This run uses the IHP SG13G2 PDK with a modified .lib file. The gates' delay, capacitance and power values were changed, so the results differ from those of the original IHP SG13G2. The other PDK files (.lef, .gds, wire RC) are unchanged.

## config.mk

```make
export PLATFORM = ihp-sg13g2
export DESIGN_NAME = tage_t0_updater_flat
export DESIGN_NICKNAME = d
export VERILOG_FILES = /design/src/rtl/tage_t0_updater_if.sv /design/src/rtl/tage_t0_updater.sv /design/src/flat_wrapper.sv
export SDC_FILE = /design/constraint.sdc
export NUM_CORES = 1
export LEC_CHECK = 0
export BUFFER_PORTS_ARGS = -buffer_cell sg13g2_buf_2
export CAP_MARGIN = 20
export CORE_MARGIN = 20
export CORE_UTILIZATION = 50
export DETAILED_ROUTE_END_ITERATION = 10
export GPL_ROUTABILITY_DRIVEN = 0
export LIB_FILES = /design/modified/sg13g2_stdcell_typ_1p20V_25C.lib
export PLACE_DENSITY = 0.75
export SYNTH_ARGS = -nofsm -noshare
export SYNTH_HDL_FRONTEND = slang
export SYNTH_SLANG_ARGS = --single-unit
```

## constraint.sdc

```tcl
create_clock -name clk -period 4.7 [get_ports clk]
set_input_delay 1.41 -clock clk [delete_from_list [all_inputs] [get_ports clk]]
set_output_delay 1.41 -clock clk [all_outputs]
set_load 0.05 [all_outputs]
```

## src/rtl/tage_t0_updater_if.sv

```systemverilog
// tage_t0_updater_if: update handshake and T0 RAM port bundle for the T0 updater
interface tage_t0_updater_if #(
    parameter int ADDR_WIDTH = 9,
    parameter int CTR_WIDTH  = 2
);
    logic                  upd_valid;
    logic [ADDR_WIDTH-1:0] upd_idx;
    logic                  upd_taken;
    logic                  upd_ready;
    logic [ADDR_WIDTH-1:0] ram_raddr;
    logic [CTR_WIDTH-1:0]  ram_q;
    logic                  ram_we;
    logic [ADDR_WIDTH-1:0] ram_waddr;
    logic [CTR_WIDTH-1:0]  ram_wdata;
    logic                  init_done;
    logic [31:0]           upd_count;
    modport master (
        output upd_valid, upd_idx, upd_taken, ram_q,
        input  upd_ready, ram_raddr, ram_we, ram_waddr, ram_wdata, init_done, upd_count
    );
    modport slave (
        input  upd_valid, upd_idx, upd_taken, ram_q,
        output upd_ready, ram_raddr, ram_we, ram_waddr, ram_wdata, init_done, upd_count
    );
endinterface

```

## src/rtl/tage_t0_updater.sv

```systemverilog
// tage_t0_updater: init sweep plus serialized read-modify-write of T0 saturating counters
module tage_t0_updater #(
    parameter int NUM_ENTRIES = 512,
    parameter int ADDR_WIDTH  = $clog2(NUM_ENTRIES),
    parameter int CTR_WIDTH   = 2,
    parameter int INIT_VALUE  = 1
) (
    input logic              clk,
    input logic              rst,
    tage_t0_updater_if.slave bus
);
    typedef enum logic [1:0] {INIT, IDLE, READ, WRITE} state_t;
    localparam logic [ADDR_WIDTH-1:0] LAST = ADDR_WIDTH'(NUM_ENTRIES - 1);
    localparam logic [CTR_WIDTH-1:0]  CMAX = '1;
    state_t                state;
    logic [ADDR_WIDTH-1:0] ptr;
    logic [ADDR_WIDTH-1:0] idx_q;
    logic                  taken_q;
    logic                  init_done_q;
    logic [31:0]           cnt;
    logic [CTR_WIDTH-1:0]  nxt;
    always_ff @(posedge clk) begin
        if (rst) begin
            state       <= INIT;
            ptr         <= '0;
            init_done_q <= 1'b0;
            cnt         <= '0;
            idx_q       <= '0;
            taken_q     <= 1'b0;
        end else begin
            case (state)
                INIT: begin
                    ptr <= ptr + 1'b1;
                    if (ptr == LAST) begin
                        state       <= IDLE;
                        init_done_q <= 1'b1;
                    end
                end
                IDLE: if (bus.upd_valid) begin
                    idx_q   <= bus.upd_idx;
                    taken_q <= bus.upd_taken;
                    state   <= READ;
                end
                READ: state <= WRITE;
                WRITE: begin
                    cnt   <= cnt + 32'd1;
                    state <= IDLE;
                end
                default: state <= INIT;
            endcase
        end
    end
    always_comb begin
        nxt = taken_q ? (bus.ram_q == CMAX ? CMAX : bus.ram_q + 1'b1)
                      : (bus.ram_q == '0 ? '0 : bus.ram_q - 1'b1);
    end
    // rst gates every combinational output so nothing leaks to the RAM during an abort
    assign bus.upd_ready = !rst && state == IDLE;
    assign bus.ram_we    = !rst && (state == INIT || state == WRITE);
    assign bus.ram_raddr = (rst || state == INIT) ? '0 : idx_q;
    assign bus.ram_waddr = rst ? '0 : state == INIT ? ptr : idx_q;
    assign bus.ram_wdata = rst ? '0 : state == INIT ? CTR_WIDTH'(INIT_VALUE) : state == WRITE ? nxt : '0;
    assign bus.init_done = init_done_q;
    assign bus.upd_count = cnt;
endmodule
```

## src/flat_wrapper.sv

```systemverilog
// flat-port wrapper written by rule: the top's interface ports become plain ports
module tage_t0_updater_flat 
#(
    parameter int NUM_ENTRIES = 512,
    parameter int ADDR_WIDTH  = $clog2(NUM_ENTRIES),
    parameter int CTR_WIDTH   = 2,
    parameter int INIT_VALUE  = 1
)
  (clk, rst, bus_upd_valid, bus_upd_idx, bus_upd_taken, bus_ram_q, bus_upd_ready, bus_ram_raddr, bus_ram_we, bus_ram_waddr, bus_ram_wdata, bus_init_done, bus_upd_count);
  tage_t0_updater_if #(.ADDR_WIDTH(ADDR_WIDTH), .CTR_WIDTH(CTR_WIDTH)) bus_i ();
  input logic clk;
  input logic rst;
  input wire logic [$bits(bus_i.upd_valid)-1:0] bus_upd_valid;
  input wire logic [$bits(bus_i.upd_idx)-1:0] bus_upd_idx;
  input wire logic [$bits(bus_i.upd_taken)-1:0] bus_upd_taken;
  input wire logic [$bits(bus_i.ram_q)-1:0] bus_ram_q;
  output wire logic [$bits(bus_i.upd_ready)-1:0] bus_upd_ready;
  output wire logic [$bits(bus_i.ram_raddr)-1:0] bus_ram_raddr;
  output wire logic [$bits(bus_i.ram_we)-1:0] bus_ram_we;
  output wire logic [$bits(bus_i.ram_waddr)-1:0] bus_ram_waddr;
  output wire logic [$bits(bus_i.ram_wdata)-1:0] bus_ram_wdata;
  output wire logic [$bits(bus_i.init_done)-1:0] bus_init_done;
  output wire logic [$bits(bus_i.upd_count)-1:0] bus_upd_count;
  assign bus_i.upd_valid = bus_upd_valid;
  assign bus_i.upd_idx = bus_upd_idx;
  assign bus_i.upd_taken = bus_upd_taken;
  assign bus_i.ram_q = bus_ram_q;
  assign bus_upd_ready = bus_i.upd_ready;
  assign bus_ram_raddr = bus_i.ram_raddr;
  assign bus_ram_we = bus_i.ram_we;
  assign bus_ram_waddr = bus_i.ram_waddr;
  assign bus_ram_wdata = bus_i.ram_wdata;
  assign bus_init_done = bus_i.init_done;
  assign bus_upd_count = bus_i.upd_count;
  tage_t0_updater #(.NUM_ENTRIES(NUM_ENTRIES), .ADDR_WIDTH(ADDR_WIDTH), .CTR_WIDTH(CTR_WIDTH), .INIT_VALUE(INIT_VALUE)) u_core (.clk(clk), .rst(rst), .bus(bus_i));
endmodule
```

## ihp-sg13g2_excerpts/config.mk

```make
# Excerpt of ihp-sg13g2/config.mk
# A value set with ?= is a default, which the design's own settings replace.
export DONT_USE_CELLS += \
sg13g2_lgcp_1 \
sg13g2_sighold \
sg13g2_slgcp_1 \
sg13g2_dfrbp_2
export CORE_MARGIN ?= 17.5
export PLACE_DENSITY ?= 0.65
export MIN_ROUTING_LAYER    ?= Metal2
export MAX_ROUTING_LAYER    ?= Metal5
```

## ihp-sg13g2_excerpts/tech.lef

```lef
# Excerpt of ihp-sg13g2/lef/sg13g2_tech.lef
LAYER Metal1
  TYPE ROUTING ;
  DIRECTION HORIZONTAL ;
  PITCH 0.42 ;
  WIDTH 0.16 ;
END Metal1
LAYER Metal2
  TYPE ROUTING ;
  DIRECTION VERTICAL ;
  PITCH 0.48 ;
  WIDTH 0.20 ;
END Metal2
LAYER Metal3
  TYPE ROUTING ;
  DIRECTION HORIZONTAL ;
  PITCH 0.42 ;
  WIDTH 0.20 ;
END Metal3
LAYER Metal4
  TYPE ROUTING ;
  DIRECTION VERTICAL ;
  PITCH 0.48 ;
  WIDTH 0.20 ;
END Metal4
LAYER Metal5
  TYPE ROUTING ;
  DIRECTION HORIZONTAL ;
  PITCH 0.42 ;
  WIDTH 0.20 ;
END Metal5
# Excerpt of ihp-sg13g2/lef/sg13g2_stdcell.lef
SITE CoreSite
  CLASS CORE ;
  SIZE 0.48 BY 3.78 ;
END CoreSite
```

## ihp-sg13g2_excerpts/setRC.tcl

```tcl
# Excerpt of ihp-sg13g2/setRC.tcl
# Resistance in kohm and capacitance in pF, per um of wire. Final timing uses extracted values instead.
set_layer_rc -layer Metal2 -resistance 2.53519E-03 -capacitance 1.69121E-04
set_layer_rc -layer Metal3 -resistance 1.54329E-03 -capacitance 1.82832E-04
set_layer_rc -layer Metal4 -resistance 6.31424E-04 -capacitance 1.66454E-04
set_layer_rc -layer Metal5 -resistance 6.84051E-04 -capacitance 8.57431E-05
set_wire_rc -signal -resistance 2.07259E-03 -capacitance 1.73072E-04
set_wire_rc -clock -resistance 2.48603E-03 -capacitance 1.44812E-04
```

## ihp-sg13g2_excerpts/modified/cells.lib

```liberty
/* modified .lib: these are not the original PDK's values */
/* An excerpt, not the whole library; the values are the modified ones that the flow read. It holds,
   for a selection of cell families, the type with the most instances after synthesis of run 1. Some
   cells of the worst setup path after synthesis of run 1 are included. Some of that path's arcs
   have their delay table, with only the index points near the path's slews and loads. The other
   tables are samples, cut to their first index points. Everything else is left out. */
/* /design/modified/sg13g2_stdcell_typ_1p20V_25C.lib (modified) */
library (sg13g2_stdcell_typ_1p20V_25C) {
  delay_model : table_lookup;
  capacitive_load_unit (1,pf);
  leakage_power_unit : "1pW";
  time_unit : "1ns";
  voltage_unit : "1V";
  nom_voltage : 1.2;
  power_lut_template (POWER_7x7ds1) {
    variable_1 : input_transition_time;
    variable_2 : total_output_net_capacitance;
  }
  lu_table_template (TIMING_DELAY_7x7ds1) {
    variable_1 : input_net_transition;
    variable_2 : total_output_net_capacitance;
  }
  power_lut_template (passive_POWER_7x1ds1) {
    variable_1 : input_transition_time;
  }
  cell (sg13g2_a21oi_1) {
    area : 9.072;
    cell_leakage_power : 124.78;
    pin (Y) {
      direction : "output";
      function : "!((A1*A2)+B1)";
      timing () {
        related_pin : "A1";
        timing_sense : negative_unate;
        timing_type : combinational;
        cell_rise (TIMING_DELAY_7x7ds1) {
          index_1 ("0.0186, 0.0966");
          index_2 ("0.001, 0.0234, 0.039");
          values ( \
            "0.0713035, 0.271629, 0.408479", \
            "0.110425, 0.320966, 0.458461" \
          );
        }
      }
    }
    pin (A1) {
      direction : "input";
      capacitance : 0.00322489;
    }
    pin (A2) {
      direction : "input";
      capacitance : 0.00326295;
    }
    pin (B1) {
      direction : "input";
      capacitance : 0.00307977;
    }
  }
  cell (sg13g2_and2_1) {
    area : 9.072;
    cell_leakage_power : 129.353;
    pin (X) {
      direction : "output";
      function : "(A*B)";
      timing () {
        related_pin : "A";
        timing_sense : positive_unate;
        timing_type : combinational;
        cell_rise (TIMING_DELAY_7x7ds1) {
          index_1 ("0.0186, 0.0966, 0.174");
          index_2 ("0.001, 0.0234");
          values ( \
            "0.0662975, 0.135082", \
            "0.0984872, 0.168245", \
            "0.119611, 0.190195" \
          );
        }
      }
    }
    pin (A) {
      direction : "input";
      capacitance : 0.00203405;
    }
    pin (B) {
      direction : "input";
      capacitance : 0.0020289;
    }
  }
  cell (sg13g2_buf_1) {
    area : 7.2576;
    cell_leakage_power : 92.6663;
    pin (X) {
      direction : "output";
      function : "A";
      timing () {
        related_pin : "A";
        timing_sense : positive_unate;
        timing_type : combinational;
        cell_fall (TIMING_DELAY_7x7ds1) {
          index_1 ("0.0186, 0.0966, 0.174");
          index_2 ("0.001, 0.0234, 0.039");
          values ( \
            "0.0822093, 0.16831, 0.222727", \
            "0.133351, 0.221732, 0.276253", \
            "0.164457, 0.255004, 0.309694" \
          );
        }
      }
    }
    pin (A) {
      direction : "input";
      capacitance : 0.00239919;
    }
  }
  cell (sg13g2_dfrbpq_1) {
    area : 48.9888;
    cell_leakage_power : 357.361;
    pin (Q) {
      direction : "output";
      function : "IQ";
      timing () {
        related_pin : "CLK";
        timing_sense : non_unate;
        timing_type : rising_edge;
        cell_rise (TIMING_DELAY_7x7ds1) {
          index_1 ("0.0186, 0.0966, 0.174");
          index_2 ("0.001, 0.0234");
          values ( \
            "0.214147, 0.303532", \
            "0.26562, 0.355792", \
            "0.300786, 0.390793" \
          );
        }
      }
    }
    pin (CLK) {
      direction : "input";
      capacitance : 0.00293586;
      internal_power () {
        rise_power (passive_POWER_7x1ds1) {
          index_1 ("0.0186, 0.0966, 0.174");
          values ( \
            "0.0118201, 0.0114067, 0.011435" \
          );
        }
      }
    }
    pin (D) {
      direction : "input";
      capacitance : 0.0015048;
    }
    pin (RESET_B) {
      direction : "input";
      capacitance : 0.00539186;
    }
    ff (IQ,IQN) {
      clear : "RESET_B'";
      clocked_on : "CLK";
      next_state : "D";
    }
  }
  cell (sg13g2_inv_1) {
    area : 5.4432;
    cell_leakage_power : 63.6332;
    pin (Y) {
      direction : "output";
      function : "!(A)";
      timing () {
        related_pin : "A";
        timing_sense : negative_unate;
        timing_type : combinational;
        cell_rise (TIMING_DELAY_7x7ds1) {
          index_1 ("0.0186, 0.0966, 0.174");
          index_2 ("0.001, 0.0234");
          values ( \
            "0.0316696, 0.130741", \
            "0.0613434, 0.196164", \
            "0.0761673, 0.247986" \
          );
        }
      }
    }
    pin (A) {
      direction : "input";
      capacitance : 0.00263805;
    }
  }
  cell (sg13g2_mux2_1) {
    area : 18.144;
    cell_leakage_power : 214.315;
    pin (X) {
      direction : "output";
      function : "(!S*A0)+(S*A1)";
      timing () {
        related_pin : "A0";
        timing_sense : positive_unate;
        timing_type : combinational;
        cell_rise (TIMING_DELAY_7x7ds1) {
          index_1 ("0.0186, 0.0966");
          index_2 ("0.001, 0.0234");
          values ( \
            "0.0824283, 0.156109", \
            "0.119481, 0.193509" \
          );
        }
      }
    }
    pin (A0) {
      direction : "input";
      capacitance : 0.00230786;
    }
    pin (A1) {
      direction : "input";
      capacitance : 0.00239423;
    }
    pin (S) {
      direction : "input";
      capacitance : 0.00419176;
    }
  }
  cell (sg13g2_nand2_1) {
    area : 7.2576;
    cell_leakage_power : 59.3093;
    pin (Y) {
      direction : "output";
      function : "!(A*B)";
      timing () {
        related_pin : "A";
        timing_sense : negative_unate;
        timing_type : combinational;
        cell_rise (TIMING_DELAY_7x7ds1) {
          index_1 ("0.0186, 0.0966");
          index_2 ("0.001, 0.0234");
          values ( \
            "0.0386206, 0.147663", \
            "0.0742995, 0.220172" \
          );
        }
      }
      internal_power () {
        related_pin : "B";
        rise_power (POWER_7x7ds1) {
          index_1 ("0.0186, 0.0966, 0.174");
          index_2 ("0.001, 0.0234");
          values ( \
            "0.0015537, 0.00167122", \
            "0.00143219, 0.00156279", \
            "0.00152486, 0.00151367" \
          );
        }
      }
    }
    pin (A) {
      direction : "input";
      capacitance : 0.0031168;
    }
    pin (B) {
      direction : "input";
      capacitance : 0.00321637;
    }
  }
  cell (sg13g2_nor2_1) {
    area : 7.2576;
    cell_leakage_power : 98.679;
    pin (Y) {
      direction : "output";
      function : "!(A+B)";
      internal_power () {
        related_pin : "B";
        rise_power (POWER_7x7ds1) {
          index_1 ("0.0186, 0.0966, 0.174");
          index_2 ("0.001, 0.0234, 0.039");
          values ( \
            "0.00161027, 0.00191146, 0.00191327", \
            "0.00155014, 0.00172886, 0.00175447", \
            "0.00166122, 0.00171292, 0.00172664" \
          );
        }
      }
    }
    pin (A) {
      direction : "input";
      capacitance : 0.00337515;
    }
    pin (B) {
      direction : "input";
      capacitance : 0.00324016;
    }
  }
  cell (sg13g2_nor3_1) {
    area : 9.072;
    pin (Y) {
      direction : "output";
      function : "!(A+B+C)";
      timing () {
        related_pin : "A";
        timing_sense : negative_unate;
        timing_type : combinational;
        cell_rise (TIMING_DELAY_7x7ds1) {
          index_1 ("0.0966, 0.174, 0.3294");
          index_2 ("0.039, 0.0648");
          values ( \
            "0.488347, 0.739403", \
            "0.51267, 0.763813", \
            "0.558949, 0.810649" \
          );
        }
      }
    }
    pin (A) {
      direction : "input";
      capacitance : 0.00334219;
    }
    pin (B) {
      direction : "input";
      capacitance : 0.00335471;
    }
    pin (C) {
      direction : "input";
      capacitance : 0.00321762;
    }
  }
  cell (sg13g2_o21ai_1) {
    area : 9.072;
    cell_leakage_power : 150.702;
    pin (Y) {
      direction : "output";
      function : "!((A1+A2)*B1)";
      timing () {
        related_pin : "A1";
        timing_sense : negative_unate;
        timing_type : combinational;
        cell_rise (TIMING_DELAY_7x7ds1) {
          index_1 ("0.0186, 0.0966");
          index_2 ("0.001, 0.0234");
          values ( \
            "0.114299, 0.382402", \
            "0.163046, 0.437815" \
          );
        }
      }
    }
    pin (A1) {
      direction : "input";
      capacitance : 0.00370871;
    }
    pin (A2) {
      direction : "input";
      capacitance : 0.00367466;
    }
    pin (B1) {
      direction : "input";
      capacitance : 0.00353059;
    }
  }
  cell (sg13g2_or3_1) {
    area : 12.7008;
    cell_leakage_power : 157.281;
    pin (X) {
      direction : "output";
      function : "(A+B+C)";
      timing () {
        related_pin : "A";
        timing_sense : positive_unate;
        timing_type : combinational;
        cell_rise (TIMING_DELAY_7x7ds1) {
          index_1 ("0.0186, 0.0966, 0.174");
          index_2 ("0.001, 0.0234");
          values ( \
            "0.060683, 0.124265", \
            "0.0991155, 0.163068", \
            "0.125245, 0.190224" \
          );
        }
      }
    }
    pin (A) {
      direction : "input";
      capacitance : 0.002698;
    }
    pin (B) {
      direction : "input";
      capacitance : 0.00262874;
    }
    pin (C) {
      direction : "input";
      capacitance : 0.0024992;
    }
  }
  cell (sg13g2_tiehi) {
    area : 7.2576;
    cell_leakage_power : 73.7439;
    pin (L_HI) {
      direction : "output";
      function : "1";
    }
  }
  cell (sg13g2_xor2_1) {
    area : 14.5152;
    cell_leakage_power : 125.676;
    pin (X) {
      direction : "output";
      function : "(A^B)";
      timing () {
        related_pin : "A";
        timing_sense : non_unate;
        timing_type : combinational;
        cell_rise (TIMING_DELAY_7x7ds1) {
          index_1 ("0.0186, 0.0966");
          index_2 ("0.001, 0.0234, 0.039");
          values ( \
            "0.0710587, 0.230707, 0.34005", \
            "0.105681, 0.270758, 0.380457" \
          );
        }
      }
    }
    pin (A) {
      direction : "input";
      capacitance : 0.00453876;
    }
    pin (B) {
      direction : "input";
      capacitance : 0.00405713;
    }
  }
}
```

The following results are with the modified .lib, not the original.
* Use of the excerpt's cells after synthesis of run 1
Instances and area:
- dfrbpq_1 | count 54, area 2645.4 um^2
- nand2_1 | count 52, area 377.4 um^2
- nor2_1 | count 40, area 290.3 um^2
- a21oi_1 | count 30, area 272.2 um^2
- mux2_1 | count 15, area 272.2 um^2
- buf_1 | count 15, area 108.9 um^2
- and2_1 | count 13, area 117.9 um^2
- xor2_1 | count 12, area 174.2 um^2
- nor3_1 | count 11, area 99.8 um^2
- inv_1 | count 10, area 54.4 um^2
- o21ai_1 | count 9, area 81.6 um^2
- or3_1 | count 5, area 63.5 um^2
- tiehi | count 1, area 7.3 um^2
- types not in the excerpt (14) | count 71, area 789.3 um^2
- all cells | count 338, area 5354.3 um^2

* Worst setup path after synthesis of run 1, arc by arc
Ideal clock, no wire load.
Launch: path type input port to output port, input arrival 1.4100 ns
Arcs:
- buf_1 | arc A to X, edges fall to fall, input slew 0.0000 ns, fanout 10, load capacitance 0.0263 pF, cell delay 0.1657 ns
- buf_1 | arc A to X, edges fall to fall, input slew 0.1378 ns, fanout 10, load capacitance 0.0316 pF, cell delay 0.2682 ns
- nor3_1 | arc A to Y, edges fall to rise, input slew 0.1643 ns, fanout 1, load capacitance 0.0500 pF, cell delay 0.6167 ns
End of the path: data arrival time 2.4606 ns, data required time 3.2900 ns, path slack 0.8294 ns

The following results are with the modified .lib, not the original.
==> metrics.cfg, run 1 <==
[timing]
setup_tns_ns = 0
finClkSkew_ns = 0.01019
finalMaxSlewViolations = 0
whs_ns = 0.4859
finalSetupViolCount = 0
period_needed_ns = 3.922
max_slew_margin_pct = 77.34
fin_crit_sh_pct = 83.44
fmax_ghz = 0.2550
rsz0062_at_grt = no
fanout_violations = 0
worstMarginPinSlew_ns = 0.5681
final_hold_viol_count = 0

[layout]
register_area_sq_mm = 0.002645
multi_input_area_sq_mm = 0.002473
finish.utilization_pct = 64.17
layout-drive-gt1-share_pct = 17.09
fillers = 538
areaGrowthSynthToFinish_pct = 21.55
final_nets = 489
diodes = 0
fin_area_sq_mm = 0.006508

[synthesis]
synthTopCellsByCount = dfrbpq_1 (54), nand2_1 (52), nor2_1 (40)
yosysMostFrequentCell = dfrbpq_1
syn_area_sq_mm = 0.005354
ys_top_cells_by_area = dfrbpq_1 (49%), nand2_1 (7.0%), nor2_1 (5.4%)
yosysTopAreaCell = dfrbpq_1
netlist.area_leader.share_pct = 49.41
ys_ff_latch = 54
synth.distinct_cells = 27
synth_ff_type = dfrbpq_1
ys_warn_count = 1
ys_seq_area_share_pct = 49.41
syn_avg_cell_area_sq_um = 15.84
syn_inst = 338

[floorplanning]
ios = 70
taps = 0
chipWidth_um = 143.5
die_area_sq_mm = 0.02059
floorplan.initialDensity_pct = 52.79
core_sq_mm = 0.01014
row_count = 26
die_h_um = 143.5

[pwr]
power_w = 0.0008591
peakVddDrop_mv = 1.729
powerDensity_mw_per_mm2 = 132.0
p_leak_nw = 288.1

[setup_path]
path_buf_inv = 4
crit_path_max_fanout = 8
r2r_end = u_core.bus.upd_count[21]$_SDFFE_PP0P_
r2r_slack_ns = 2.57
ff2ff_path_depth = 5
cp.depth = 5
endpoint = bus_ram_waddr[8]
r2r-start = u_core.state[1]$_SDFFE_PP0P_
cp_top_family = buffers and inverters
crit_path_end_kind = output port
worstPathArrival_ns = 2.51
slowest_delay_ns = 0.29
cp-startpoint = rst
crit_chain = buf_2, buf_1, buf_1, a21oi_1, buf_2
crit_slowest_cell = buf_2
worstSetupStartpointType = primary input
path_class = in -> out
crit_required_ns = 3.29

[clock_network]
cts.sinks = 54
numCtsBuffers = 9
cts_resized = 0
htree_levels = 3
cts_root_buffer = buf_4
clk_latency_ns = 0.39
clock_path_buffers = 2
cts_hold_buf = 0
cts_setup_buffers = 0
cts_tree = built
cts.clk_slew.worst_paths_ns = 0.08

[hold_path]
hold_depth = 2
holdCritPathClass = reg -> reg

[global_route]
grt_pass1_wl_um = 15850
grt_antenna_before_repair = 0
first_global_vias = 2538
grt_overflow = 0
track_usage_pct = 6.892
grt_max_degree = 9

[drt]
vias = 2575
drc = 0
routed-wl-metal3_um = 4407
maxUsedRoutingLayer = Metal4
wl_per_cell_um = 21.43
first_pass_iters = 4
drt-metal2-wl_um = 5485
wl_um = 10160
wl_metal4_um = 265
final_antenna_net_count = 0
vias_per_cell = 5.432
drt-initial-drc-count = 103

[placed_design]
place_area_sq_mm = 0.006359
io_buffers = 69
dp_hpwl_um = 8173

[run]
cap_violations = 0

[outcome]
outcome = finished clean

## worst register-to-register path, stage delays in order (launching register included)
cell and delay (ns):
dfrbpq_1 0.39, and4_1 0.30, buf_1 0.26, nand4_1 0.51, o21ai_1 0.33, a21oi_1 0.18
## per-stage QoR
step                      cells  setup slack, ns
after floorplan             391           0.8294
after global placement      463           0.8072
after detailed placement    463           0.7829
after CTS                   474           0.7794
after global routing        474           0.6387
final                       474           0.7783
## layout by cell type (no fill, tap or decap), drive strengths merged, types with 5 or more instances in the layout
master / synthesis / layout
buf: 20 / 103
dfrbpq: 54 / 54
tiehi: 1 / 54
nand2: 52 / 52
nor2: 40 / 40
a21oi: 30 / 30
nor2b: 17 / 17
mux2: 15 / 15
and2: 13 / 13
xor2: 12 / 12
nor3: 11 / 11
inv: 10 / 10
nand3: 10 / 10
o21ai: 9 / 9
nand4: 9 / 9
nor4: 9 / 9
and4: 7 / 7
xnor2: 7 / 7
or3: 5 / 5
## worst min path at each step
stage                                     from                    endpoint  slack (ns)
global placement    u_core.ptr[8]$_SDFFE_PP0P_  u_core.ptr[8]$_SDFFE_PP0P_        0.44
detailed placement  u_core.ptr[7]$_SDFFE_PP0P_  u_core.ptr[7]$_SDFFE_PP0P_        0.45
floorplan           u_core.ptr[8]$_SDFFE_PP0P_  u_core.ptr[8]$_SDFFE_PP0P_        0.40
global route        u_core.ptr[7]$_SDFFE_PP0P_  u_core.ptr[7]$_SDFFE_PP0P_        0.51
finish              u_core.ptr[7]$_SDFFE_PP0P_  u_core.ptr[7]$_SDFFE_PP0P_        0.49
CTS                 u_core.ptr[7]$_SDFFE_PP0P_  u_core.ptr[7]$_SDFFE_PP0P_        0.48
## area by class of cell
| class | instances | area share (%) |
|---|---|---|
| multi-input combinational | 253 | 38.00 |
| timing repair buffer | 92 | 12.21 |
| inverter | 10 | 0.8364 |
| clock buffer | 11 | 2.286 |
| sequential | 54 | 40.65 |
| tie | 54 | 6.022 |
## flip-flops by register name, indices dropped and copies added (netlist names)
register              cells
u_core.bus.upd_count     32
u_core.idx_q              9
u_core.ptr                9
u_core.state              2
u_core.bus.init_done      1
u_core.taken_q            1
## power breakdown
part,total [W],internal (W),switching [W]
clock,0.000170,0.0000689,0.000101
sequential,0.000660,0.000658,0.00000170
combinational,0.0000290,0.00000791,0.0000210
## metal layers
| metal | vias to the layer above | GRT usage (%) |
|---|---|---|
| Metal5 | - | 0 |
| Metal4 | 0 | 0 |
| Metal1 | 1401 | - |
| Metal2 | 1129 | 17.89 |
| Metal3 | 45 | 10.55 |
## cell families (layout without fill, tap and decap cells)
family	count (synthesis)	after routing	share of synthesized area (%)
xor gates and xnor gates	19	19	5.151
DFF	54	54	49.41
muxes	15	15	5.083
and+or+nand+nor	179	179	29.07
other	1	54	0.1355
AOI/OAI and AO/OA	40	40	6.879
buffers and inverters	30	113	4.270
Note: power is estimated with default switching activity, not from simulation.
==> run 2, diff against run 1 <==
Clock period 4.7 ns to 3.7 ns, I/O delays scaled along.
The following results are with the modified .lib, not the original.
==> metrics.cfg, run 2 (synthesized netlist as in run 1, its figures left out) <==
[setup_path]
crit_path_max_fanout = 4  ; -4
crit_required_ns = 2.59  ; -0.70 ns
worstPathArrival_ns = 2.10  ; -0.41 ns
path_class = in -> out
worstSetupStartpointType = primary input
crit_path_end_kind = output port

[pwr]
netSwitchingPower_w = 0.0001553  ; +26%
p_leak_nw = 289.2  ; +0.36%
p_clk_share_pct = 19.7  ; about the same
peakVddDrop_mv = 2.249  ; +30%
power_frac_comb_pct = 3.4  ; about the same
internal-power_w = 0.0009342  ; +27%
swShare_pct = 14.25  ; -0.13 points
powerDensity_mw_per_mm2 = 167.3  ; +27%
pwr-share-seq_pct = 77.0  ; +0.2 points

[floorplanning]
ios = 70  ; unchanged
chipWidth_um = 143.5  ; unchanged
die_h_um = 143.5  ; unchanged
floorplan.initialDensity_pct = 52.79  ; unchanged
taps = 0  ; unchanged
die_area_sq_mm = 0.02059  ; unchanged
row_count = 26  ; unchanged
core_sq_mm = 0.01014  ; unchanged

[clock_network]
htree_levels = 3  ; unchanged
cts.sinks = 54  ; unchanged
cts_tree = built
cts_resized = 0  ; unchanged
cts_hold_buf = 0  ; unchanged
cts.clk_slew.worst_paths_ns = 0.08  ; about the same
cts_setup_buffers = 0  ; unchanged
clk_latency_ns = 0.39  ; about the same
numCtsBuffers = 9  ; unchanged
cts_root_buffer = buf_4
clock_path_buffers = 2  ; unchanged

[timing]
setup_tns_ns = 0  ; unchanged
worstMarginPinSlew_ns = 0.5332  ; -0.03497 ns
finalMaxSlewViolations = 0  ; unchanged
finalSetupViolCount = 0  ; unchanged
fanout_violations = 0  ; unchanged
max_slew_margin_pct = 78.74  ; +1.4 points
fmax_ghz = 0.3113
fin_crit_sh_pct = 86.83
period_needed_ns = 3.213
final_hold_viol_count = 0  ; unchanged
rsz0062_at_grt = no
finClkSkew_ns = 0.007042  ; -0.003145 ns

[layout]
final_cell_mix = buf_2 (71), dfrbpq_1 (54), tiehi (54)
layout-drive-gt1-share_pct = 16.84  ; -0.25 points
final_nets = 490  ; +0.20%
final_common_cell = buf_2
final_cells = 475  ; +0.21%
diodes = 0  ; unchanged
areaGrowthSynthToFinish_pct = 21.65  ; about the same
largest_reg_flops = 32  ; unchanged

[placed_design]
io_buffers = 69  ; unchanged
dp_hpwl_um = 8073  ; -1.2%
placedCellCount = 464  ; +0.22%

[drt]
drt-initial-drc-count = 151  ; +47%
final_antenna_net_count = 0  ; unchanged
vias = 2544  ; -1.2%
wl_um = 10180  ; +0.17%
wl_per_cell_um = 21.42  ; about the same
vias_per_cell = 5.356  ; -1.4%
drc = 0  ; unchanged
first_pass_iters = 4  ; unchanged

[global_route]
grt_antenna_before_repair = 0  ; unchanged
grt_pass1_wl_um = 15990  ; +0.86%
grt_max_degree = 9  ; unchanged
grt_overflow = 0  ; unchanged
track_usage_pct = 6.947  ; +0.055 points
first_global_vias = 2544  ; +0.24%

[hold_path]
holdCritPathClass = reg -> reg

[run]
cap_violations = 0  ; unchanged

[outcome]
outcome = finished clean

==> run 2: layout make-up <==
type	count	area [sq um]
multi-input cells	253	2473
flip-flops and latches	54	2645
inverters	10	54.43
clock buffers	11	148.8
fillers	546	3629
repair buffers	93	800.2
tie cells	54	391.9
==> run 2: worst paths after layout <==
check        slack (ns)  depth (start not counted)                         start                                     to
max                0.49                          6                  bus_ram_q[1]                       bus_ram_wdata[0]
min                0.47                          2    u_core.ptr[8]$_SDFFE_PP0P_             u_core.ptr[8]$_SDFFE_PP0P_
max reg2reg        1.40                          6  u_core.state[1]$_SDFFE_PP0P_  u_core.bus.upd_count[12]$_SDFFE_PP0P_
min reg2reg        0.47                          2    u_core.ptr[8]$_SDFFE_PP0P_             u_core.ptr[8]$_SDFFE_PP0P_
==> run 2: power groups by stage <==
stage / combinational [W] / clock, W / sequential, W
after global placement: 0.0000353 / 0 / 0.000859
final: 0.0000365 / 0.000214 / 0.000839
after floorplan: 0.0000237 / 0 / 0.000858
after detailed placement: 0.0000358 / 0 / 0.000859
after CTS: 0.0000359 / 0.000225 / 0.000838
after global routing: 0.0000414 / 0.000243 / 0.000836
==> run 2: worst max-delay path: stages <==
cell,delay (ns)
buf_2,0.11
nand2b_1,0.13
a21oi_1,0.13
o21ai_1,0.21
nor2b_1,0.16
buf_2,0.25
==> run 2: through the flow <==
stage                     total power, W  hold slack (ns)  area, sq um  setup WS [ns]  utilization, %
after global routing            0.001120           0.5143         6514         0.3392           64.22
after global placement         0.0008943           0.4427         6365         0.4643           62.75
after CTS                       0.001099           0.4726         6514         0.4617           64.22
after detailed placement       0.0008948           0.4411         6365         0.4628           62.75
after floorplan                0.0008822           0.3995         5739         0.4294               -
final                           0.001090           0.4685         6514         0.4872           64.22
==> run 2: metal layers <==
layer	vias to the layer above	track usage, %	wire length (um)
Metal5	-	0	0
Metal4	0	0	210
Metal3	36	10.74	4469
Metal2	1110	17.89	5496
Metal1	1398	-	-
==> run 3, diff against run 2 <==
Clock period 3.7 ns to 3.9 ns, I/O delays scaled along.
The following results are with the modified .lib, not the original.
==> metrics.cfg, run 3 (synthesized netlist as in run 1, its figures left out) <==
[global_route]
first_global_vias = 2431  ; -4.4%
grt_pass1_wl_um = 15580  ; -2.6%
grt_antenna_before_repair = 0  ; unchanged
grt_overflow = 0  ; unchanged
grt_max_degree = 9  ; unchanged
track_usage_pct = 6.817  ; -0.13 points

[placed_design]
dpl_worst_slack_ns = 0.5451  ; +0.08231 ns
placedCellCount = 464  ; unchanged
dp_hpwl_um = 8168  ; +1.2%
io_buffers = 69  ; unchanged

[clock_network]
clock_path_buffers = 2  ; unchanged
htree_levels = 3  ; unchanged
cts_hold_buf = 0  ; unchanged
cts.sinks = 54  ; unchanged
clk_latency_ns = 0.40  ; about the same
numCtsBuffers = 9  ; unchanged
cts_tree = built
cts_root_buffer = buf_4
cts.clk_slew.worst_paths_ns = 0.08  ; about the same
cts_resized = 0  ; unchanged
cts_setup_buffers = 0  ; unchanged

[timing]
period_needed_ns = 3.338
fin_crit_sh_pct = 85.60
rsz0062_at_grt = no
setup_tns_ns = 0  ; unchanged
fanout_violations = 0  ; unchanged
finalMaxSlewViolations = 0  ; unchanged
max_slew_margin_pct = 77.88  ; -0.85 points
worstMarginPinSlew_ns = 0.5546  ; +0.02143 ns
finalSetupViolCount = 0  ; unchanged
final_hold_viol_count = 0  ; unchanged
layout_setup_ws_ns = 0.5618  ; +0.07453 ns
finClkSkew_ns = 0.006976  ; -0.00006528 ns
whs_ns = 0.4854  ; +0.01686 ns
fmax_ghz = 0.2996

[drt]
drc = 0  ; unchanged
final_antenna_net_count = 0  ; unchanged
drt-initial-drc-count = 153  ; +1.3%
vias_per_cell = 5.251  ; -2.0%
wl_per_cell_um = 21.41  ; about the same
vias = 2494  ; -2.0%
first_pass_iters = 4  ; unchanged
wl_um = 10170  ; about the same

[setup_path]
crit_path_max_fanout = 4  ; unchanged
worstSetupStartpointType = primary input
r2r_slack_ns = 1.55  ; +0.15 ns
crit_path_end_kind = output port
r2r-start = u_core.state[1]$_SDFFE_PP0P_
worstPathArrival_ns = 2.17  ; +0.07 ns
crit_required_ns = 2.73  ; +0.14 ns
r2r_end = u_core.bus.upd_count[12]$_SDFFE_PP0P_
ff2ff_path_depth = 6  ; unchanged
path_class = in -> out

[floorplanning]
die_h_um = 143.5  ; unchanged
floorplan.initialDensity_pct = 52.79  ; unchanged
row_count = 26  ; unchanged
core_sq_mm = 0.01014  ; unchanged
ios = 70  ; unchanged
taps = 0  ; unchanged
chipWidth_um = 143.5  ; unchanged
die_area_sq_mm = 0.02059  ; unchanged

[layout]
multi_input_area_sq_mm = 0.002473  ; unchanged
final_cells = 475  ; unchanged
final_cell_mix = buf_2 (74), dfrbpq_1 (54), tiehi (54)
layout-drive-gt1-share_pct = 17.47  ; +0.63 points
final_common_cell = buf_2
areaGrowthSynthToFinish_pct = 21.76  ; about the same
fillers = 554  ; +1.5%
largest_reg_flops = 32  ; unchanged
diodes = 0  ; unchanged
final_nets = 490  ; unchanged
register_area_sq_mm = 0.002645  ; unchanged
finish.utilization_pct = 64.28  ; about the same

[hold_path]
hold_end = u_core.ptr[7]$_SDFFE_PP0P_
min-delay-start = u_core.ptr[7]$_SDFFE_PP0P_
hold_depth = 2  ; unchanged
holdCritPathClass = reg -> reg

[outcome]
outcome = finished clean

[pwr]
powerDensity_mw_per_mm2 = 158.8  ; -5.1%
peakVddDrop_mv = 1.620  ; -28%
p_leak_nw = 283.3  ; -2.0%

[run]
cap_violations = 0  ; unchanged

## run 3: how the worst max path moves through the flow
stage | slack, ns | startpoint | endpoint | cells after the start
floorplan | 0.51 | rst | bus_ram_wdata[1] | 3
global placement | 0.56 | bus_ram_q[1] | bus_ram_wdata[0] | 6
detailed placement | 0.55 | bus_ram_q[1] | bus_ram_wdata[0] | 6
CTS | 0.54 | bus_ram_q[1] | bus_ram_wdata[0] | 6
global route | 0.45 | bus_ram_q[1] | bus_ram_wdata[0] | 6
finish | 0.56 | bus_ram_q[1] | bus_ram_wdata[0] | 6
## run 3: area by class of cell
cell class / instances / share of cell area [%]
Sequential cell: 54 / 40.58
Multi-Input combinational cell: 253 / 37.93
Timing Repair Buffer: 93 / 12.36
Tie cell: 54 / 6.012
Clock buffer: 11 / 2.282
Inverter: 10 / 0.8350
## run 3: critical path: stages
cell and delay, ns:
buf_2 0.11, nand2b_1 0.14, a21oi_1 0.14, o21ai_1 0.21, nor2b_1 0.16, buf_2 0.24
## run 3: routing by layer
metal,vias to the layer above,wire length [um],GRT usage (%)
Metal3,21,4333,10.20
Metal4,0,101,0
Metal5,-,0,0
Metal1,1402,-,-
Metal2,1071,5738,18.00
## run 3: metrics by stage
| step | total power (W) | instance area [sq um] |
|---|---|---|
| after floorplan | 0.0008369 | 5739 |
| after global placement | 0.0008485 | 6370 |
| after detailed placement | 0.0008490 | 6370 |
| after CTS | 0.001042 | 6519 |
| after global routing | 0.001065 | 6519 |
| final | 0.001035 | 6519 |
## run 3: where the power goes
part	switching, W	total (W)	internal [W]
registers	0.00000211	0.000796	0.000794
logic	0.0000251	0.0000348	0.00000972
clock network	0.000121	0.000205	0.0000830
